Note: the PDK is modified. The flow below ran on IHP SG13G2 with a modified .lib file, in which the cells' delays, pin capacitances and power were randomly rescaled. The results are therefore not those of the original IHP SG13G2. The other PDK files (.lef, .gds, wire RC) are unchanged.

<file path="src/rtl/sqwave_pkg.sv">
`default_nettype none
// ============================================================================
//  Module      : sqwave_pkg
//  Description : Shared types and default constants for the multi-channel
//                square-wave generator (channel state encoding and default
//                parameter values).
//  Revision    : 1.0 - initial release
// ============================================================================
package sqwave_pkg;

    typedef enum logic [1:0] {
        IDLE = 2'd0,
        HIGH = 2'd1,
        LOW  = 2'd2
    } sqw_state_e;

    localparam int SQW_DEF_CH       = 4;
    localparam int SQW_DEF_WIDTH    = 8;
    localparam int SQW_DEF_TICK_DIV = 10;

endpackage : sqwave_pkg
`default_nettype wire

</file>
<file path="src/rtl/sqwave_channel.sv">
`default_nettype none
// ============================================================================
//  Module      : sqwave_channel
//  Description : One square-wave channel: IDLE/HIGH/LOW FSM, WIDTH-bit phase
//                counter and a shadow m/n pair that is refreshed only at the
//                start of a run or at a period reload.
//  Ports       : clk, reset_n (async, active-low), tick (shared time-unit
//                strobe), en, m, n (phase lengths in units), signal (registered
//                output), period_done (only with SQW_PERIOD_DONE_EN).
//  Config      : SQW_PERIOD_DONE_EN adds the period_done pulse output.
//  Revision    : 1.0 - initial release
// ============================================================================
module sqwave_channel
    import sqwave_pkg::*;
#(
    parameter int WIDTH = SQW_DEF_WIDTH
) (
    input  logic             clk,
    input  logic             reset_n,
    input  logic             tick,
    input  logic             en,
    input  logic [WIDTH-1:0] m,
    input  logic [WIDTH-1:0] n,
    output logic             signal
`ifdef SQW_PERIOD_DONE_EN
    ,
    output logic             period_done
`endif
);

    sqw_state_e       r_state;
    sqw_state_e       w_state_nxt;
    logic [WIDTH-1:0] r_cnt;
    logic [WIDTH-1:0] w_cnt_nxt;
    logic [WIDTH-1:0] r_m_s;
    logic [WIDTH-1:0] w_m_s_nxt;
    logic [WIDTH-1:0] r_n_s;
    logic [WIDTH-1:0] w_n_s_nxt;
    logic             r_signal;
    logic             w_start;
    logic             w_reload;

    always_comb begin
        w_state_nxt = r_state;
        w_cnt_nxt   = r_cnt;
        w_m_s_nxt   = r_m_s;
        w_n_s_nxt   = r_n_s;
        w_start     = 1'b0;
        w_reload    = 1'b0;

        // Disable wins over a coincident tick.
        if (!en) begin
            w_state_nxt = IDLE;
            w_cnt_nxt   = '0;
        end else if (tick) begin
            case (r_state)
                IDLE: w_start = 1'b1;
                HIGH: begin
                    if (r_cnt == r_m_s - WIDTH'(1)) begin
                        w_cnt_nxt = '0;
                        if (r_n_s == '0) begin
                            w_reload = 1'b1;
                        end else begin
                            w_state_nxt = LOW;
                        end
                    end else begin
                        w_cnt_nxt = r_cnt + WIDTH'(1);
                    end
                end
                LOW: begin
                    if (r_cnt == r_n_s - WIDTH'(1)) begin
                        w_reload = 1'b1;
                    end else begin
                        w_cnt_nxt = r_cnt + WIDTH'(1);
                    end
                end
                default: w_state_nxt = IDLE;
            endcase

            // Start and reload share the same entry branch on freshly
            // sampled shadow values; a zero-length phase is skipped.
            if (w_start || w_reload) begin
                w_m_s_nxt = m;
                w_n_s_nxt = n;
                w_cnt_nxt = '0;
                if (m != '0) begin
                    w_state_nxt = HIGH;
                end else if (n != '0) begin
                    w_state_nxt = LOW;
                end else begin
                    w_state_nxt = IDLE;
                end
            end
        end
    end

    always_ff @(posedge clk or negedge reset_n) begin
        if (!reset_n) begin
            r_state  <= IDLE;
            r_cnt    <= '0;
            r_m_s    <= '0;
            r_n_s    <= '0;
            r_signal <= 1'b0;
        end else begin
            r_state  <= w_state_nxt;
            r_cnt    <= w_cnt_nxt;
            r_m_s    <= w_m_s_nxt;
            r_n_s    <= w_n_s_nxt;
            r_signal <= (w_state_nxt == HIGH);
        end
    end

    assign signal = r_signal;

`ifdef SQW_PERIOD_DONE_EN
    logic r_period_done;

    always_ff @(posedge clk or negedge reset_n) begin
        if (!reset_n) begin
            r_period_done <= 1'b0;
        end else begin
            r_period_done <= w_reload;
        end
    end

    assign period_done = r_period_done;
`endif

endmodule : sqwave_channel
`default_nettype wire

</file>
<file path="src/rtl/multi_sqwave_gen.sv">
`default_nettype none
// ============================================================================
//  Module      : multi_sqwave_gen
//  Description : CH-channel programmable square-wave generator. Holds the
//                shared time-unit prescaler and one sqwave_channel per
//                channel. Channel i uses en[i], m[i*WIDTH +: WIDTH] and
//                n[i*WIDTH +: WIDTH].
//  Ports       : clk, reset_n (async, active-low), en[CH], m/n[CH*WIDTH],
//                signal[CH], period_done[CH] (only with SQW_PERIOD_DONE_EN).
//  Config      : SQW_PERIOD_DONE_EN adds the period_done output.
//  Revision    : 1.0 - initial release
// ============================================================================
module multi_sqwave_gen
    import sqwave_pkg::*;
#(
    parameter int CH       = SQW_DEF_CH,
    parameter int WIDTH    = SQW_DEF_WIDTH,
    parameter int TICK_DIV = SQW_DEF_TICK_DIV
) (
    input  logic                clk,
    input  logic                reset_n,
    input  logic [CH-1:0]       en,
    input  logic [CH*WIDTH-1:0] m,
    input  logic [CH*WIDTH-1:0] n,
    output logic [CH-1:0]       signal
`ifdef SQW_PERIOD_DONE_EN
    ,
    output logic [CH-1:0]       period_done
`endif
);

    // At least one bit so TICK_DIV=1 still builds; the counter then stays 0.
    localparam int C_PW = (TICK_DIV > 1) ? $clog2(TICK_DIV) : 1;

    logic [C_PW-1:0] r_pre;
    logic            w_tick;

    assign w_tick = (r_pre == C_PW'(TICK_DIV - 1));

    always_ff @(posedge clk or negedge reset_n) begin
        if (!reset_n) begin
            r_pre <= '0;
        end else if (w_tick) begin
            r_pre <= '0;
        end else begin
            r_pre <= r_pre + C_PW'(1);
        end
    end

    for (genvar gi = 0; gi < CH; gi++) begin : g_ch
        sqwave_channel #(
            .WIDTH (WIDTH)
        ) u_channel (
            .clk         (clk),
            .reset_n     (reset_n),
            .tick        (w_tick),
            .en          (en[gi]),
            .m           (m[gi*WIDTH +: WIDTH]),
            .n           (n[gi*WIDTH +: WIDTH]),
            .signal      (signal[gi])
`ifdef SQW_PERIOD_DONE_EN
            ,
            .period_done (period_done[gi])
`endif
        );
    end

endmodule : multi_sqwave_gen
`default_nettype wire

</file>
<file path="config.mk">
export PLATFORM = ihp-sg13g2
export DESIGN_NAME = multi_sqwave_gen
export DESIGN_NICKNAME = d
export VERILOG_FILES = /design/src/rtl/sqwave_pkg.sv /design/src/rtl/sqwave_channel.sv /design/src/rtl/multi_sqwave_gen.sv
export SDC_FILE = /design/constraint.sdc
export NUM_CORES = 1
export LEC_CHECK = 0
export BUFFER_PORTS_ARGS = -buffer_cell sg13g2_buf_2
export CAP_MARGIN = 20
export CORE_MARGIN = 20
export CORE_UTILIZATION = 49
export DETAILED_ROUTE_END_ITERATION = 12
export GPL_ROUTABILITY_DRIVEN = 0
export LIB_FILES = /design/modified/sg13g2_stdcell_typ_1p20V_25C.lib
export PLACE_DENSITY = 0.71
export SETUP_SLACK_MARGIN = 0.2
export SYNTH_ARGS = -nofsm -noshare
export SYNTH_HDL_FRONTEND = slang
export SYNTH_SLANG_ARGS = --single-unit
</file>
<file path="constraint.sdc">
create_clock -name clk -period 2.44 [get_ports clk]
set_clock_uncertainty 0.15 [all_clocks]
set_input_delay 0.244 -clock clk [delete_from_list [all_inputs] [get_ports clk]]
set_output_delay 0.244 -clock clk [all_outputs]
set_load 0.01 [all_outputs]
</file>
<file path="ihp-sg13g2_excerpts/config.mk">
# Some lines of ihp-sg13g2/config.mk
# A value set with ?= is a default, which the design's own settings replace.
export DONT_USE_CELLS += \
sg13g2_lgcp_1 \
sg13g2_sighold \
sg13g2_slgcp_1 \
sg13g2_dfrbp_2
export CORE_MARGIN ?= 17.5
export PLACE_DENSITY ?= 0.65
export MIN_ROUTING_LAYER    ?= Metal2
export MAX_ROUTING_LAYER    ?= Metal5
</file>
<file path="ihp-sg13g2_excerpts/tech.lef">
# Some lines of ihp-sg13g2/lef/sg13g2_tech.lef
LAYER Metal2
  TYPE ROUTING ;
  DIRECTION VERTICAL ;
  PITCH 0.48 ;
  WIDTH 0.20 ;
END Metal2
LAYER Metal3
  TYPE ROUTING ;
  DIRECTION HORIZONTAL ;
  PITCH 0.42 ;
  WIDTH 0.20 ;
END Metal3
LAYER Metal4
  TYPE ROUTING ;
  DIRECTION VERTICAL ;
  PITCH 0.48 ;
  WIDTH 0.20 ;
END Metal4
LAYER Metal5
  TYPE ROUTING ;
  DIRECTION HORIZONTAL ;
  PITCH 0.42 ;
  WIDTH 0.20 ;
END Metal5
# Some lines of ihp-sg13g2/lef/sg13g2_stdcell.lef
SITE CoreSite
  CLASS CORE ;
  SIZE 0.48 BY 3.78 ;
END CoreSite
</file>
<file path="ihp-sg13g2_excerpts/setRC.tcl">
# Some lines of ihp-sg13g2/setRC.tcl
# kohm/um and pF/um, for estimates until the routed wires are extracted.
set_layer_rc -layer Metal2 -resistance 2.53519E-03 -capacitance 1.69121E-04
set_layer_rc -layer Metal3 -resistance 1.54329E-03 -capacitance 1.82832E-04
set_layer_rc -layer Metal4 -resistance 6.31424E-04 -capacitance 1.66454E-04
set_layer_rc -layer Metal5 -resistance 6.84051E-04 -capacitance 8.57431E-05
set_wire_rc -signal -resistance 2.07259E-03 -capacitance 1.73072E-04
set_wire_rc -clock -resistance 2.48603E-03 -capacitance 1.44812E-04
</file>
<file path="ihp-sg13g2_excerpts/modified/cells.lib">
/* modified .lib (not the original values) */
/* Excerpt of the modified library that the flow read. It holds, for a selection of cell families,
   the type with the most total area after synthesis (run 1). It also covers part of the worst setup
   path after layout (run 1). Some of that path's arcs have their delay table, with only the index
   points near the path's slews and loads. Of an arc's conditions, only those that set its delay on
   the path are kept. Further tables are examples, with their first few index points only. Other
   cells, attributes and tables are omitted. */
/* /design/modified/sg13g2_stdcell_typ_1p20V_25C.lib (modified) */
library (sg13g2_stdcell_typ_1p20V_25C) {
  delay_model : table_lookup;
  capacitive_load_unit (1,pf);
  leakage_power_unit : "1pW";
  time_unit : "1ns";
  voltage_unit : "1V";
  nom_voltage : 1.2;
  power_lut_template (POWER_7x7ds1) {
    variable_1 : input_transition_time;
    variable_2 : total_output_net_capacitance;
  }
  lu_table_template (TIMING_DELAY_7x7ds1) {
    variable_1 : input_net_transition;
    variable_2 : total_output_net_capacitance;
  }
  power_lut_template (passive_POWER_7x1ds1) {
    variable_1 : input_transition_time;
  }
  cell (sg13g2_a21o_1) {
    area : 12.7008;
    pin (X) {
      direction : "output";
      function : "((A1*A2)+B1)";
      timing () {
        related_pin : "A1";
        timing_sense : positive_unate;
        timing_type : combinational;
        when : "!B1";
        cell_rise (TIMING_DELAY_7x7ds1) {
          index_1 ("0.0966, 0.174");
          index_2 ("0.001, 0.0234");
          values ( \
            "0.166799, 0.268066", \
            "0.203156, 0.306029" \
          );
        }
      }
    }
    pin (A1) {
      direction : "input";
      capacitance : 0.00279911;
    }
    pin (A2) {
      direction : "input";
      capacitance : 0.00289156;
    }
    pin (B1) {
      direction : "input";
      capacitance : 0.00271058;
    }
  }
  cell (sg13g2_a21oi_1) {
    area : 9.072;
    cell_leakage_power : 100.74;
    pin (Y) {
      direction : "output";
      function : "!((A1*A2)+B1)";
    }
    pin (A1) {
      direction : "input";
      capacitance : 0.00310434;
    }
    pin (A2) {
      direction : "input";
      capacitance : 0.00314097;
    }
    pin (B1) {
      direction : "input";
      capacitance : 0.00296464;
    }
  }
  cell (sg13g2_a21oi_2) {
    area : 14.5152;
    pin (Y) {
      direction : "output";
      function : "!((A1*A2)+B1)";
      timing () {
        related_pin : "A1";
        timing_sense : negative_unate;
        timing_type : combinational;
        cell_fall (TIMING_DELAY_7x7ds1) {
          index_1 ("0.3294, 0.6408");
          index_2 ("0.001, 0.0468, 0.078");
          values ( \
            "0.148646, 0.38734, 0.501282", \
            "0.195056, 0.511737, 0.655583" \
          );
        }
      }
    }
    pin (A1) {
      direction : "input";
      capacitance : 0.00598743;
    }
    pin (A2) {
      direction : "input";
      capacitance : 0.00626269;
    }
    pin (B1) {
      direction : "input";
      capacitance : 0.00580931;
    }
  }
  cell (sg13g2_and2_1) {
    area : 9.072;
    cell_leakage_power : 61.9245;
    pin (X) {
      direction : "output";
      function : "(A*B)";
      timing () {
        related_pin : "A";
        timing_sense : positive_unate;
        timing_type : combinational;
        cell_fall (TIMING_DELAY_7x7ds1) {
          index_1 ("0.0186, 0.0966");
          index_2 ("0.001, 0.0234");
          values ( \
            "0.0975383, 0.194276", \
            "0.155592, 0.254741" \
          );
        }
      }
    }
    pin (A) {
      direction : "input";
      capacitance : 0.00269511;
    }
    pin (B) {
      direction : "input";
      capacitance : 0.00268829;
    }
  }
  cell (sg13g2_buf_1) {
    area : 7.2576;
    cell_leakage_power : 75.0156;
    pin (X) {
      direction : "output";
      function : "A";
      internal_power () {
        related_pin : "A";
        rise_power (POWER_7x7ds1) {
          index_1 ("0.0186, 0.0966");
          index_2 ("0.001, 0.0234");
          values ( \
            "0.00502869, 0.00538949", \
            "0.00478988, 0.00508562" \
          );
        }
      }
    }
    pin (A) {
      direction : "input";
      capacitance : 0.00199178;
    }
  }
  cell (sg13g2_buf_2) {
    area : 9.072;
    pin (X) {
      direction : "output";
      function : "A";
      timing () {
        related_pin : "A";
        timing_sense : positive_unate;
        timing_type : combinational;
        cell_fall (TIMING_DELAY_7x7ds1) {
          index_1 ("0.0186, 0.0966");
          index_2 ("0.001, 0.0468, 0.078");
          values ( \
            "0.0634896, 0.127471, 0.164014", \
            "0.101222, 0.166555, 0.203187" \
          );
        }
      }
    }
    pin (A) {
      direction : "input";
      capacitance : 0.00230495;
    }
  }
  cell (sg13g2_dfrbpq_1) {
    area : 48.9888;
    cell_leakage_power : 459.464;
    pin (Q) {
      direction : "output";
      function : "IQ";
      timing () {
        related_pin : "CLK";
        timing_sense : non_unate;
        timing_type : rising_edge;
        cell_rise (TIMING_DELAY_7x7ds1) {
          index_1 ("0.0186, 0.0966, 0.174");
          index_2 ("0.001, 0.0234, 0.039");
          values ( \
            "0.168817, 0.23928, 0.286062", \
            "0.209394, 0.280478, 0.327385", \
            "0.237116, 0.30807, 0.354965" \
          );
        }
      }
    }
    pin (CLK) {
      direction : "input";
      capacitance : 0.00252041;
      internal_power () {
        rise_power (passive_POWER_7x1ds1) {
          index_1 ("0.0186, 0.0966, 0.174");
          values ( \
            "0.0102735, 0.00991427, 0.00993882" \
          );
        }
      }
    }
    pin (D) {
      direction : "input";
      capacitance : 0.00129185;
    }
    pin (RESET_B) {
      direction : "input";
      capacitance : 0.00462886;
    }
    ff (IQ,IQN) {
      clear : "RESET_B'";
      clocked_on : "CLK";
      next_state : "D";
    }
  }
  cell (sg13g2_dlygate4sd3_1) {
    area : 16.3296;
    pin (X) {
      direction : "output";
      function : "A";
      timing () {
        related_pin : "A";
        timing_sense : positive_unate;
        timing_type : combinational;
        cell_fall (TIMING_DELAY_7x7ds1) {
          index_1 ("0.0186, 0.0966, 0.174");
          index_2 ("0.001, 0.0234");
          values ( \
            "0.373287, 0.454534", \
            "0.418158, 0.49938", \
            "0.455747, 0.537034" \
          );
        }
      }
    }
    pin (A) {
      direction : "input";
      capacitance : 0.00132154;
    }
  }
  cell (sg13g2_inv_1) {
    area : 5.4432;
    cell_leakage_power : 52.9227;
    pin (Y) {
      direction : "output";
      function : "!(A)";
      timing () {
        related_pin : "A";
        timing_sense : negative_unate;
        timing_type : combinational;
        cell_rise (TIMING_DELAY_7x7ds1) {
          index_1 ("0.0186, 0.0966");
          index_2 ("0.001, 0.0234, 0.039");
          values ( \
            "0.0370165, 0.152814, 0.230647", \
            "0.0717001, 0.229282, 0.310216" \
          );
        }
      }
    }
    pin (A) {
      direction : "input";
      capacitance : 0.00326889;
    }
  }
  cell (sg13g2_mux2_1) {
    area : 18.144;
    cell_leakage_power : 179.827;
    pin (X) {
      direction : "output";
      function : "(!S*A0)+(S*A1)";
      timing () {
        related_pin : "A0";
        timing_sense : positive_unate;
        timing_type : combinational;
        cell_rise (TIMING_DELAY_7x7ds1) {
          index_1 ("0.0186, 0.0966");
          index_2 ("0.001, 0.0234, 0.039");
          values ( \
            "0.074652, 0.141382, 0.183326", \
            "0.108209, 0.175254, 0.217289" \
          );
        }
      }
      internal_power () {
        related_pin : "S";
        rise_power (POWER_7x7ds1) {
          index_1 ("0.0186, 0.0966");
          index_2 ("0.001, 0.0234, 0.039");
          values ( \
            "0.00644451, 0.00671473, 0.00673426", \
            "0.00637966, 0.00663618, 0.00667764" \
          );
        }
      }
    }
    pin (A0) {
      direction : "input";
      capacitance : 0.0025303;
    }
    pin (A1) {
      direction : "input";
      capacitance : 0.002625;
    }
    pin (S) {
      direction : "input";
      capacitance : 0.00459578;
    }
  }
  cell (sg13g2_nand2_1) {
    area : 7.2576;
    cell_leakage_power : 34.9356;
    pin (Y) {
      direction : "output";
      function : "!(A*B)";
    }
    pin (A) {
      direction : "input";
      capacitance : 0.00331882;
    }
    pin (B) {
      direction : "input";
      capacitance : 0.00342484;
    }
  }
  cell (sg13g2_nand4_1) {
    area : 10.8864;
    pin (Y) {
      direction : "output";
      function : "!(A*B*C*D)";
      timing () {
        related_pin : "C";
        timing_sense : negative_unate;
        timing_type : combinational;
        cell_fall (TIMING_DELAY_7x7ds1) {
          index_1 ("0.0186, 0.0966");
          index_2 ("0.001, 0.0234");
          values ( \
            "0.13779, 0.447378", \
            "0.182422, 0.499557" \
          );
        }
      }
    }
    pin (A) {
      direction : "input";
      capacitance : 0.00330168;
    }
    pin (B) {
      direction : "input";
      capacitance : 0.00346189;
    }
    pin (C) {
      direction : "input";
      capacitance : 0.00348343;
    }
    pin (D) {
      direction : "input";
      capacitance : 0.00344924;
    }
  }
  cell (sg13g2_nor2_1) {
    area : 7.2576;
    cell_leakage_power : 72.1434;
    pin (Y) {
      direction : "output";
      function : "!(A+B)";
      timing () {
        related_pin : "B";
        timing_sense : negative_unate;
        timing_type : combinational;
        cell_rise (TIMING_DELAY_7x7ds1) {
          index_1 ("0.0966, 0.174, 0.3294");
          index_2 ("0.001, 0.0234");
          values ( \
            "0.0845615, 0.294623", \
            "0.102478, 0.342851", \
            "0.126928, 0.427556" \
          );
        }
      }
    }
    pin (A) {
      direction : "input";
      capacitance : 0.00285824;
    }
    pin (B) {
      direction : "input";
      capacitance : 0.00274392;
    }
  }
  cell (sg13g2_o21ai_1) {
    area : 9.072;
    cell_leakage_power : 63.32;
    pin (Y) {
      direction : "output";
      function : "!((A1+A2)*B1)";
      timing () {
        related_pin : "A1";
        timing_sense : negative_unate;
        timing_type : combinational;
        cell_rise (TIMING_DELAY_7x7ds1) {
          index_1 ("0.0186, 0.0966");
          index_2 ("0.001, 0.0234");
          values ( \
            "0.0768677, 0.257171", \
            "0.109651, 0.294437" \
          );
        }
      }
    }
    pin (A1) {
      direction : "input";
      capacitance : 0.00424815;
    }
    pin (A2) {
      direction : "input";
      capacitance : 0.00420916;
    }
    pin (B1) {
      direction : "input";
      capacitance : 0.00404413;
    }
  }
  cell (sg13g2_or4_1) {
    area : 14.5152;
    cell_leakage_power : 55.849;
    pin (X) {
      direction : "output";
      function : "(A+B+C+D)";
      timing () {
        related_pin : "A";
        timing_sense : positive_unate;
        timing_type : combinational;
        cell_rise (TIMING_DELAY_7x7ds1) {
          index_1 ("0.0186, 0.0966, 0.174");
          index_2 ("0.001, 0.0234, 0.039");
          values ( \
            "0.0628215, 0.127588, 0.16868", \
            "0.102886, 0.16751, 0.208616", \
            "0.130571, 0.196343, 0.2373" \
          );
        }
      }
    }
    pin (A) {
      direction : "input";
      capacitance : 0.00261373;
    }
    pin (B) {
      direction : "input";
      capacitance : 0.00252212;
    }
    pin (C) {
      direction : "input";
      capacitance : 0.00248903;
    }
    pin (D) {
      direction : "input";
      capacitance : 0.00240611;
    }
  }
  cell (sg13g2_xnor2_1) {
    area : 14.5152;
    cell_leakage_power : 124.651;
    pin (Y) {
      direction : "output";
      function : "!(A^B)";
      timing () {
        related_pin : "A";
        timing_sense : non_unate;
        timing_type : combinational;
        cell_rise (TIMING_DELAY_7x7ds1) {
          index_1 ("0.0186, 0.0966");
          index_2 ("0.001, 0.0234");
          values ( \
            "0.0739787, 0.253524", \
            "0.111435, 0.297273" \
          );
        }
      }
    }
    pin (A) {
      direction : "input";
      capacitance : 0.00657749;
    }
    pin (B) {
      direction : "input";
      capacitance : 0.00595332;
    }
  }
}
</file>
# results with the modified .lib
### Use of the excerpt's cells after synthesis (run 1)

Cells by type:

| library cell | number | total area (um^2) |
|---|---|---|
| dfrbpq_1 | 112 | 5,486.7 |
| mux2_1 | 72 | 1,306.4 |
| buf_1 | 89 | 645.9 |
| xnor2_1 | 42 | 609.6 |
| nor2_1 | 69 | 500.8 |
| nand2_1 | 51 | 370.1 |
| a21oi_1 | 34 | 308.4 |
| o21ai_1 | 32 | 290.3 |
| and2_1 | 30 | 272.2 |
| nand4_1 | 25 | 272.2 |
| inv_1 | 31 | 168.7 |
| or4_1 | 11 | 159.7 |
| a21o_1 | 10 | 127.0 |
| buf_2 | 8 | 72.6 |
| a21oi_2 | 2 | 29.0 |
| other types (21) | 256 | 2,980.7 |
| total | 874 | 13,600.4 |

### Cell delays on the worst setup path of the routed design (run 1)

Extracted parasitics: loads include the wires, and delays are computed at the effective capacitance, not at the whole load.

| start of the path | value |
|---|---|
| path kind | input -> register |
| arrival at the input port | 0.2440 ns |

Arc by arc:

| library cell | arc | edge in and out | wire delay to the input (ns) | input slew (ns) | output load (pF) | arc delay (ns) | output arrival (ns) |
|---|---|---|---|---|---|---|---|
| dlygate4sd3_1 | A->X | fall->fall | 0.0000 | 0.0000 | 0.0068 | 0.3836 | 0.6276 |
| buf_2 | A->X | fall->fall | 0.0001 | 0.0492 | 0.0086 | 0.0890 | 0.7166 |
| nor4_1 | B->Y | fall->rise | 0.0001 | 0.0280 | 0.0148 | 0.4038 | 1.1205 |
| a21oi_2 | A1->Y | rise->fall | 0.0003 | 0.4275 | 0.0156 | 0.2473 | 1.3681 |
| nor2_1 | B->Y | fall->rise | 0.0002 | 0.1762 | 0.0058 | 0.1548 | 1.5231 |
| a21o_1 | A1->X | rise->rise | 0.0001 | 0.1292 | 0.0053 | 0.2016 | 1.7248 |
| nand4_1 | C->Y | rise->fall | 0.0000 | 0.0549 | 0.0083 | 0.2611 | 1.9860 |
| buf_1 | A->X | fall->fall | 0.0000 | 0.2432 | 0.0031 | 0.1281 | 2.1142 |
| buf_1 | A->X | fall->fall | 0.0000 | 0.0295 | 0.0041 | 0.0674 | 2.1816 |
| and2_1 | A->X | fall->fall | 0.0000 | 0.0238 | 0.0034 | 0.1119 | 2.2936 |

| end of the path | value |
|---|---|
| arrival | 2.2936 ns |
| required time | 2.4634 ns |
| path slack | 0.1698 ns |

# results with the modified .lib
==> flow_summary.ini, run 1 <==
[outcome]
status = finished, violations left
violations = fanout limit

[synthesis]
synth_top_cell_by_area = dfrbpq_1
synth_top_area_share_pct = 40.34
synth_seq_cells = 112
synthCells = 874
synth_ff_type = dfrbpq_1
synth_most_common_cell = dfrbpq_1
postSynthAreaPerCell_um2 = 15.56
synth_warnings = 1
synth_area_um2 = 13600
synth.distinct_cells = 36
netlist_top_cells_count = 112 x dfrbpq_1, 89 x buf_1, 72 x mux2_1, 69 x nor2_1, 51 x nand2_1
yosysSeqAreaShare_pct = 40.34
synth_area_leaders = dfrbpq_1 40%, mux2_1 9.6%, buf_1 4.7%
synth_fp_nets = 944

[floorplan]
start_util_pct = 50.38
core_area_um2 = 26990
io_pins = 74
die_area_um2 = 42690
die_w_um = 206.6
rows = 43
taps = 0
die_y_um = 206.6

[global_routing]
grt_pass1_vias = 6752
grt_use_total_pct = 8.361
grt_pass1_wl_um = 42070
gr-total-overflow = 0
antenna_found_initial = 0
grt_start_max_net_pins = 17

[critical_path]
crit_fanout = 3
endpoint = g_ch[2].u_channel.r_state[1]
r2r_slack_ns = 0.17
r2r_cells = 11
path_buf_inv = 4
r2r_end = g_ch[3].u_channel.r_m_s[1]
cp-startpoint = n[23]
cpMostUsedCell = buf_1
max_stage_delay_ns = 0.40
cp_cell_sequence = dlygate4sd3_1, buf_2, nor4_1, a21oi_2, nor2_1, a21o_1, nand4_1, buf_1, buf_1, and2_1
cp_slowest_cell = nor4_1
crit_path_end_kind = register
start_kind = input port
cp.depth = 10
critPathArrivalTime_ns = 2.29
rr_startpoint = g_ch[3].u_channel.r_m_s[0]
required_ns = 2.46
crit_type = input port to register
cpLargestDelayFamily = simple AND/OR/NAND/NOR gates

[clocking]
clk_latency_ns = 0.30
h-tree-depth = 4
numCtsBuffers = 17
clkTransAtPathRegs_ns = 0.03
cts_root_buffer = buf_8
clock-sinks = 112
cts_buffer_depth = 2
cts_tree = built

[sta]
tightest_slew_ns = 0.4947
setup_viol = 0
drv_slew = 0
rsz0062_at_grt = yes
finalHoldViolations = 0
timing.final.crit_share_pct = 93.04
min_period_ns = 2.270
slew_headroom_pct = 80.27
fmax_ghz = 0.4405
drv_fanout = 1

[pwr]
leakagePower_nw = 506.1
powerDensity_nw_per_um2 = 257.6
p_total_w = 0.004413
ir_worst_vdd_uv = 2791

[drt]
first_pass_iters = 5
initialDrtViolationCount = 346
vias = 6794
post_drt_via_cell_ratio = 6.148
route.detailed.drc = 0
wl_per_cell_um = 24.43
postRouteAntennaNets = 0
wl_um = 26990

[placement]
place_area_um2 = 14130
dpl.hpwl_um = 18750
port_buffers = 73
post-place-cells = 939

[finish]
fin_cells = 1105
multi_input_area_um2 = 7386
drive_above_1_share_pct = 20.45
regArea_um2 = 5523
nNetsFinal = 1162
diodes = 0
final_area_um2 = 17130
area_growth_pct = 25.96
nFillCells = 1349

[min_path]
hp-class = input port to asynchronous set/reset pin

[flow_run]
cap_viol_max_count = 0
[layout by cell type (no fill, tap or decap), drive strengths merged, types with 8 or more instances in the layout]
cell type | synthesis | layout
nand2 | 51 | 51
nor2 | 69 | 69
a21oi | 36 | 36
buf | 102 | 272
nand4 | 25 | 25
a221oi | 21 | 21
nor2b | 34 | 34
nand2b | 13 | 13
nor3 | 29 | 29
and2 | 30 | 30
a21o | 10 | 10
or4 | 12 | 12
nand3 | 34 | 34
xor2 | 24 | 24
xnor2 | 42 | 42
dlygate4sd3 | 0 | 61
nor4 | 45 | 45
or2 | 14 | 14
and4 | 8 | 8
dfrbpq | 112 | 112
a22oi | 9 | 9
o21ai | 32 | 32
inv | 31 | 31
mux2 | 76 | 76
[flip-flops by register name (all words and copies together) (netlist names)]
name,count
r_pre,4
g_ch.u_channel.r_m_s,32
g_ch.u_channel.r_state,8
g_ch.u_channel.signal,4
g_ch.u_channel.r_cnt,32
g_ch.u_channel.r_n_s,32
[through the flow]
| step | TNS [ns] | setup slack, ns | hold WS [ns] | util [%] |
|---|---|---|---|---|
| 2_1_floorplan | -0.1404 | -0.01423 | 0.1612 | - |
| 4_1_cts | 0 | 0.1698 | 0.0003817 | 60.73 |
| 6_report | 0 | 0.1698 | 0.01917 | 63.46 |
| 5_1_grt | 0 | 0.01663 | 0.002466 | 63.46 |
| 3_3_place_gp | 0 | 0.03389 | 0.1767 | 52.35 |
| 3_5_place_dp | -0.5315 | -0.04276 | 0.1737 | 52.35 |
[report_power, final]
group,switching [W],internal [W]
registers,0.0000883,0.00241
clock network,0.000510,0.000924
logic,0.000216,0.000263
total,0.000814,0.00360
[cell type report]
cell class	instances	share of cell area, %
Inverter	31	1.006
Sequential cell	112	32.24
Timing Repair Buffer	301	18.63
Clock buffer	32	5.010
Multi-Input combinational cell	629	43.12
[repair_timing]
item,in CTS,in global routing
pin swaps,33,82
endpoints found under the hold margin,60,1
setup buffers,34,39
setup endpoints to repair,96,104
hold buffers,60,1
gates resized for setup,34,85
[logic make-up (layout without fill, tap and decap cells)]
group | count (synthesis) | in the layout | share of synthesized area, %
flops | 112 | 112 | 40.34
compound gates | 108 | 108 | 8.509
simple gates | 379 | 379 | 26.33
mux | 76 | 76 | 10.19
buf+inv | 133 | 364 | 7.578
xor+xnor | 66 | 66 | 7.044
[how the worst min path moves through the flow]
stage	start	to	slack, ns	depth (start not counted)
global route	m[24]	g_ch[3].u_channel.r_m_s[0]	0.002	2
detailed placement	g_ch[2].u_channel.r_m_s[6]	g_ch[2].u_channel.r_m_s[6]	0.17	1
finish	reset_n	g_ch[0].u_channel.r_cnt[4]	0.02	1
floorplan	g_ch[2].u_channel.r_m_s[6]	g_ch[2].u_channel.r_m_s[6]	0.16	1
CTS	m[24]	g_ch[3].u_channel.r_m_s[0]	0.0004	2
global placement	g_ch[2].u_channel.r_m_s[6]	g_ch[2].u_channel.r_m_s[6]	0.18	1
[layer usage]
layer	vias up	track usage [%]	wire (um)
Metal5	-	0	0
Metal4	0	0	729
Metal3	138	12.49	11170
Metal2	3088	22.05	15100
Metal1	3568	-	-
Note: power is estimated with default switching activity, not from simulation.
==> run 2, diff against run 1 <==
- SETUP_SLACK_MARGIN: 0.2 -> 0.3
# results with the modified .lib
==> run 2 against run 1 <==
Effect of this change: the run still ends with fanout limit unresolved; sequential power about the same; via count down 0.71%; final cell count up 1.0%; power decreased by 0.44%; first-iteration DRC count shrank 30%; cell area up 0.61%; utilization grew 0.39 points; non-clock buffer count up 12; sequential cell count did not move; critical path depth grew 2; routed wire length is 3.0% lower; clock power hardly changed; highest routed layer unchanged.
==> flow_summary.ini, run 2 (synthesized netlist as in run 1, its figures left out) <==
[finish]
final_area_um2 = 17240
layout_commonest_cell = buf_1
reg.largest.list = g_ch.u_channel.r_cnt: 32 flops, g_ch.u_channel.r_m_s: 32 flops, g_ch.u_channel.r_n_s: 32 flops
area_growth_pct = 26.73
drive_above_1_share_pct = 19.18
layout_common_cells = 151 x buf_1, 99 x buf_2, 93 x dfrbpq_1
fin_util_pct = 63.85
fin_cells = 1116
nNetsFinal = 1174
diodes = 0

[critical_path]
crit_type = register to register
path_buf_inv = 5
required_ns = 2.46
max_stage_delay_ns = 0.27
crit_path_end_kind = register
cp_slowest_cell = a21o_2
cp_cell_sequence = nor4_2, buf_2, buf_1, and2_1, a221oi_1, nor3_2, buf_2, nand3_1, a21o_2, buf_8, buf_16, mux2_1
cpMostUsedCell = buf_2
cpLargestDelayFamily = simple AND/OR/NAND/NOR gates
crit_fanout = 8
critPathArrivalTime_ns = 2.30
start_kind = register

[pwr]
leakagePower_nw = 508.3
powerDensity_nw_per_um2 = 254.9
ir_worst_vdd_uv = 6544

[drt]
first_pass_iters = 4
route.detailed.drc = 0
postRouteAntennaNets = 0
vias = 6746
wl_um = 26180
initialDrtViolationCount = 242
post_drt_via_cell_ratio = 6.045
wl_per_cell_um = 23.45

[global_routing]
gr-total-overflow = 0
grt_pass1_vias = 6792
grt_pass1_wl_um = 41180
grt_use_total_pct = 8.129
grt_start_max_net_pins = 17
antenna_found_initial = 0

[clocking]
clock-sinks = 112
numCtsBuffers = 17
cts_root_buffer = buf_8
h-tree-depth = 4
cts_tree = built
clkTransAtPathRegs_ns = 0.03
cts_buffer_depth = 2
clk_latency_ns = 0.30

[floorplan]
die_area_um2 = 42690
taps = 0
io_pins = 74
rows = 43
core_area_um2 = 26990
die_w_um = 206.6
die_y_um = 206.6
start_util_pct = 50.38

[sta]
drv_fanout = 1
slew_headroom_pct = 84.01
fmax_ghz = 0.4390
tightest_slew_ns = 0.4009
min_period_ns = 2.278
tns_ns = 0
fin_hold_ws_ns = 0.02781
timing.final.crit_share_pct = 93.35
finalHoldViolations = 0
setup_viol = 0
drv_slew = 0
rsz0062_at_grt = yes

[placement]
place_area_um2 = 14150
post-place-cells = 940
port_buffers = 73
dpl.hpwl_um = 18230

[outcome]
violations = fanout limit
status = finished, violations left

[flow_run]
cap_viol_max_count = 0

[min_path]
hp-class = input port to register
-- run 2: cell count changes in the layout (fill, tap and decap cells not counted), moves of 3 or more --
| cell | before | now |
|---|---|---|
| buf_4 | 7 | 4 |
| nor2_1 | 54 | 60 |
| buf_8 | 12 | 9 |
| buf_2 | 102 | 99 |
| buf_16 | 17 | 20 |
| nor2_2 | 15 | 9 |
| buf_1 | 134 | 151 |
-- run 2: worst paths after layout --
| kind | slack, ns | start | endpoint | cells past startpoint |
|---|---|---|---|---|
| min in group asynchronous | 0.06 | reset_n | g_ch[0].u_channel.r_m_s[6] | 1 |
| setup / recovery | 0.16 | g_ch[2].u_channel.r_m_s[3] | g_ch[2].u_channel.r_m_s[4] | 12 |
| hold / removal | 0.03 | m[24] | g_ch[3].u_channel.r_m_s[0] | 2 |
| setup reg to reg | 0.16 | g_ch[2].u_channel.r_m_s[3] | g_ch[2].u_channel.r_m_s[4] | 12 |
| hold reg to reg | 0.18 | g_ch[2].u_channel.r_m_s[6] | g_ch[2].u_channel.r_m_s[6] | 1 |
| max in group asynchronous | 1.41 | reset_n | g_ch[3].u_channel.r_m_s[4] | 4 |
-- run 2: routing by layer --
layer | track usage (%) | vias to the layer above | wire, um | share of wire [%]
Metal2 | 20.83 | 3016 | 14510 | 55
Metal3 | 12.55 | 139 | 10900 | 42
Metal5 | 0 | - | 0 | 0
Metal1 | - | 3591 | - | -
Metal4 | 0.07363 | 0 | 764 | 2.9
-- run 2: final cells by class --
class,count,area (um^2)
flip-flops and latches,112,5521
repair buffers,313,3317
fillers,1304,9758
inverters,31,174.2
clock buffers,31,851.0
multi-input cells,629,7374
-- run 2: power breakdown --
part	total, W	switching (W)	internal (W)
Sequential	0.00250	0.0000863	0.00241
Combinational	0.000485	0.000215	0.000270
Clock	0.00141	0.000491	0.000919
-- run 2: through the flow --
| step | total power (W) | setup WS, ns |
|---|---|---|
| floorplan | 0.002777 | -0.01423 |
| global placement | 0.002863 | 0.04915 |
| detailed placement | 0.002870 | -0.02956 |
| CTS | 0.004379 | 0.2051 |
| global route | 0.004557 | 0.01969 |
| finish | 0.004394 | 0.1622 |
-- run 2: timing repair --
action	in CTS	in global routing
gates resized for setup	44	63
hold buffers	59	2
endpoints found under the hold margin	59	2
setup buffers	42	42
pin swaps	46	71
setup endpoints to repair	98	107
-- run 2: worst reg2reg max path, stage by stage (launching register included) --
cell and delay [ns]:
dfrbpq_2 0.20, nor4_2 0.21, buf_2 0.15, buf_1 0.09
and2_1 0.15, a221oi_1 0.15, nor3_2 0.19, buf_2 0.14
nand3_1 0.15, a21o_2 0.27, buf_8 0.11, buf_16 0.08
mux2_1 0.12
==> run 3, diff against run 2 <==
- ABC_AREA: not set -> 1
- BUFFER_PORTS_ARGS: -buffer_cell sg13g2_buf_2 -> -buffer_cell sg13g2_buf_4
- PLACE_DENSITY: 0.71 -> 0.72
- SYNTH_HIERARCHICAL: not set -> 1
# results with the modified .lib
==> run 3 against run 2 <==
Effect of this change: the flow finishes with violations (fanout limit, setup timing); sequential power hardly changed; routed wire length is 11% higher; critical path depth is 4 higher; clock power hardly changed; setup slack worse by 0.24 ns.
==> flow_summary.ini, run 3 <==
[sta]
min_period_ns = 2.517
drv_fanout = 1
tightest_slew_ns = 0.4046
tns_ns = -1.446
finalHoldViolations = 0
drv_slew = 0
worst_slack_ns = -0.07744
setup_viol = 43
fmax_ghz = 0.3972
timing.final.crit_share_pct = 103.2
rsz0062_at_grt = yes
slew_headroom_pct = 83.86

[finish]
nFillCells = 1160
nNetsFinal = 1308
drive_above_1_share_pct = 35.39
diodes = 0
area_growth_pct = 42.40
reg.largest.list = g_ch.u_channel/r_cnt: 32 flops, g_ch.u_channel/r_m_s: 32 flops, g_ch.u_channel/r_n_s: 32 flops
fin_util_pct = 71.20
final_area_um2 = 19050
layout_common_cells = 130 x nor2_1, 124 x buf_1, 113 x nor2_2
layout_commonest_cell = nor2_1

[pwr]
sw_frac_of_total_pct = 19.82
clkPwrFrac_pct = 30.9
power_frac_comb_pct = 14.6
powerDensity_nw_per_um2 = 240.2
power_frac_seq_pct = 54.5
leakagePower_nw = 466.5
switching_power_w = 0.0009070
p_int_w = 0.003669
ir_worst_vdd_uv = 4819

[min_path]
worstHoldStart = n[30]
hp-class = input port to register

[flow_run]
cap_viol_max_count = 0

[clocking]
clock-sinks = 112
cts_tree = built
h-tree-depth = 4
cts_root_buffer = buf_8
clkTransAtPathRegs_ns = 0.03
cts_buffer_depth = 2
numCtsBuffers = 17
clk_latency_ns = 0.30

[synthesis]
synthXorXnorAreaFrac_pct = 10.41
synthCells = 949
netlist_top_cells_count = 237 x nor2_1, 112 x dfrbpq_1, 93 x a21oi_1, 89 x inv_1, 82 x xnor2_1
synth_compound_area_share_pct = 9.328
synth.distinct_cells = 32
synth_comb_area_leader = simple AND/OR/NAND/NOR gates
synth_warnings = 7
synth_area_um2 = 13380
synth-simple-area-share_pct = 29.56
synth_mux_area_share_pct = 2.997
synth_ff_type = dfrbpq_1
synth_fp_nets = 1019
synth_most_common_cell = nor2_1
yosysSeqAreaShare_pct = 41.00
synth_area_leaders = dfrbpq_1 41%, nor2_1 13%, xnor2_1 8.9%
postSynthAreaPerCell_um2 = 14.10
synth_top_area_share_pct = 41.00
synth_top_cell_by_area = dfrbpq_1
synth_seq_cells = 112

[floorplan]
die_y_um = 205.3
core_area_um2 = 26760
die_w_um = 205.3
start_util_pct = 50.00
rows = 43
io_pins = 74
taps = 0
die_area_um2 = 42130

[drt]
first_pass_iters = 4
initialDrtViolationCount = 375
post_drt_via_cell_ratio = 5.789
route.detailed.drc = 0
wl_per_cell_um = 23.26
wl_um = 29050
vias = 7231
postRouteAntennaNets = 0

[global_routing]
gr-total-overflow = 0
grt_start_max_net_pins = 17
grt_use_total_pct = 8.792
antenna_found_initial = 0
grt_pass1_wl_um = 43730
grt_pass1_vias = 6963

[critical_path]
required_ns = 2.44
critPathArrivalTime_ns = 2.51
cp-startpoint = g_ch[3].u_channel/r_n_s[1]
start_kind = register
rr_startpoint = g_ch[3].u_channel/r_n_s[1]
crit_path_end_kind = register
crit_fanout = 8
crit_type = register to register

[placement]
place_ws_ns = -0.05951
place_area_um2 = 14820
dpl.hpwl_um = 18170
port_buffers = 73

[outcome]
status = finished, violations left
violations = fanout limit, setup timing
==> run 3: cell types whose count changed after synthesis, sizes merged, moves of 24 or more <==
| cell | previous run | this run |
|---|---|---|
| nand3 | 34 | 5 |
| nand4 | 25 | 0 |
| buf | 102 | 34 |
| mux2 | 76 | 22 |
| xnor2 | 42 | 82 |
| a21oi | 36 | 93 |
| and2 | 30 | 2 |
| nor2 | 69 | 243 |
| nor4 | 45 | 21 |
| inv | 31 | 90 |
==> run 3: timing repair <==
action	4_1_cts	5_1_grt
setup buffers	63	39
endpoints found under the hold margin	35	10
hold buffers	35	10
pin swaps	68	80
setup endpoints to repair	107	108
cloned	0	0
resized for setup	189	138
==> run 3: final cells by class <==
class / count / area, um^2 / area share (%)
clock buffer: 30 / 843.7 / 4.428
inverter: 90 / 504.4 / 2.647
multi-input combinational: 713 / 7989 / 41.93
sequential: 112 / 5519 / 28.97
timing repair buffer: 304 / 4199 / 22.03
==> run 3: final timing paths <==
path                                                     end  cells after the start  slack [ns]
worst min-delay path              g_ch[3].u_channel/r_n_s[6]                      3        0.02
worst max register to register    g_ch[3].u_channel/r_cnt[5]                     16       -0.08
max in group asynchronous       g_ch[0].u_channel/r_state[0]                      4        1.52
worst min register to register    g_ch[0].u_channel/r_m_s[7]                      1        0.19
min in group asynchronous         g_ch[2].u_channel/r_cnt[2]                      1        0.03
worst max-delay path              g_ch[3].u_channel/r_cnt[5]                     16       -0.08
==> run 3: cells by family after synthesis <==
group           Yosys count
simple gates            458
compound gates          137
buf+inv                 124
flops                   112
xor+xnor                 96
mux                      22
==> run 3: power groups by stage <==
| stage | registers [W] | clock network, W | logic [W] |
|---|---|---|---|
| after detailed placement | 0.00250 | 0 | 0.000469 |
| after CTS | 0.00249 | 0.00144 | 0.000583 |
| final | 0.00250 | 0.00141 | 0.000666 |
| after global routing | 0.00251 | 0.00151 | 0.000731 |
| after global placement | 0.00250 | 0 | 0.000461 |
| after floorplan | 0.00247 | 0 | 0.000341 |
==> run 3: through the flow <==
step | instances | hold WS [ns] | power (W)
final | 1249 | 0.01613 | 0.004576
after global routing | 1249 | 0.003330 | 0.004746
after CTS | 1200 | 0.0005224 | 0.004510
after detailed placement | 1072 | 0.1843 | 0.002973
after global placement | 1072 | 0.1830 | 0.002962
after floorplan | 949 | 0.1714 | 0.002814
==> run 3: worst max-delay path: stages (launching register included) <==
cell      delay, ns
dfrbpq_1       0.21
or3_2          0.22
nor3_2         0.15
buf_2          0.14
a21oi_2        0.12
nor2_1         0.14
nor2_1         0.09
nor2_1         0.11
or3_1          0.10
nor2b_2        0.06
nor2b_2        0.13
buf_1          0.12
o21ai_1        0.11
buf_4          0.15
nor3_2         0.16
nor2_2         0.09
nor2_1         0.12
==> run 3: routing by layer <==
metal / GRT usage, % / share of wire [%] / vias to the layer above / wire, um
Metal1: - / - / 3750 / -
Metal2: 24.63 / 58 / 3239 / 16910
Metal3: 11.80 / 37 / 242 / 10610
Metal4: 0.2634 / 5.3 / 0 / 1534
Metal5: 0 / 0 / - / 0
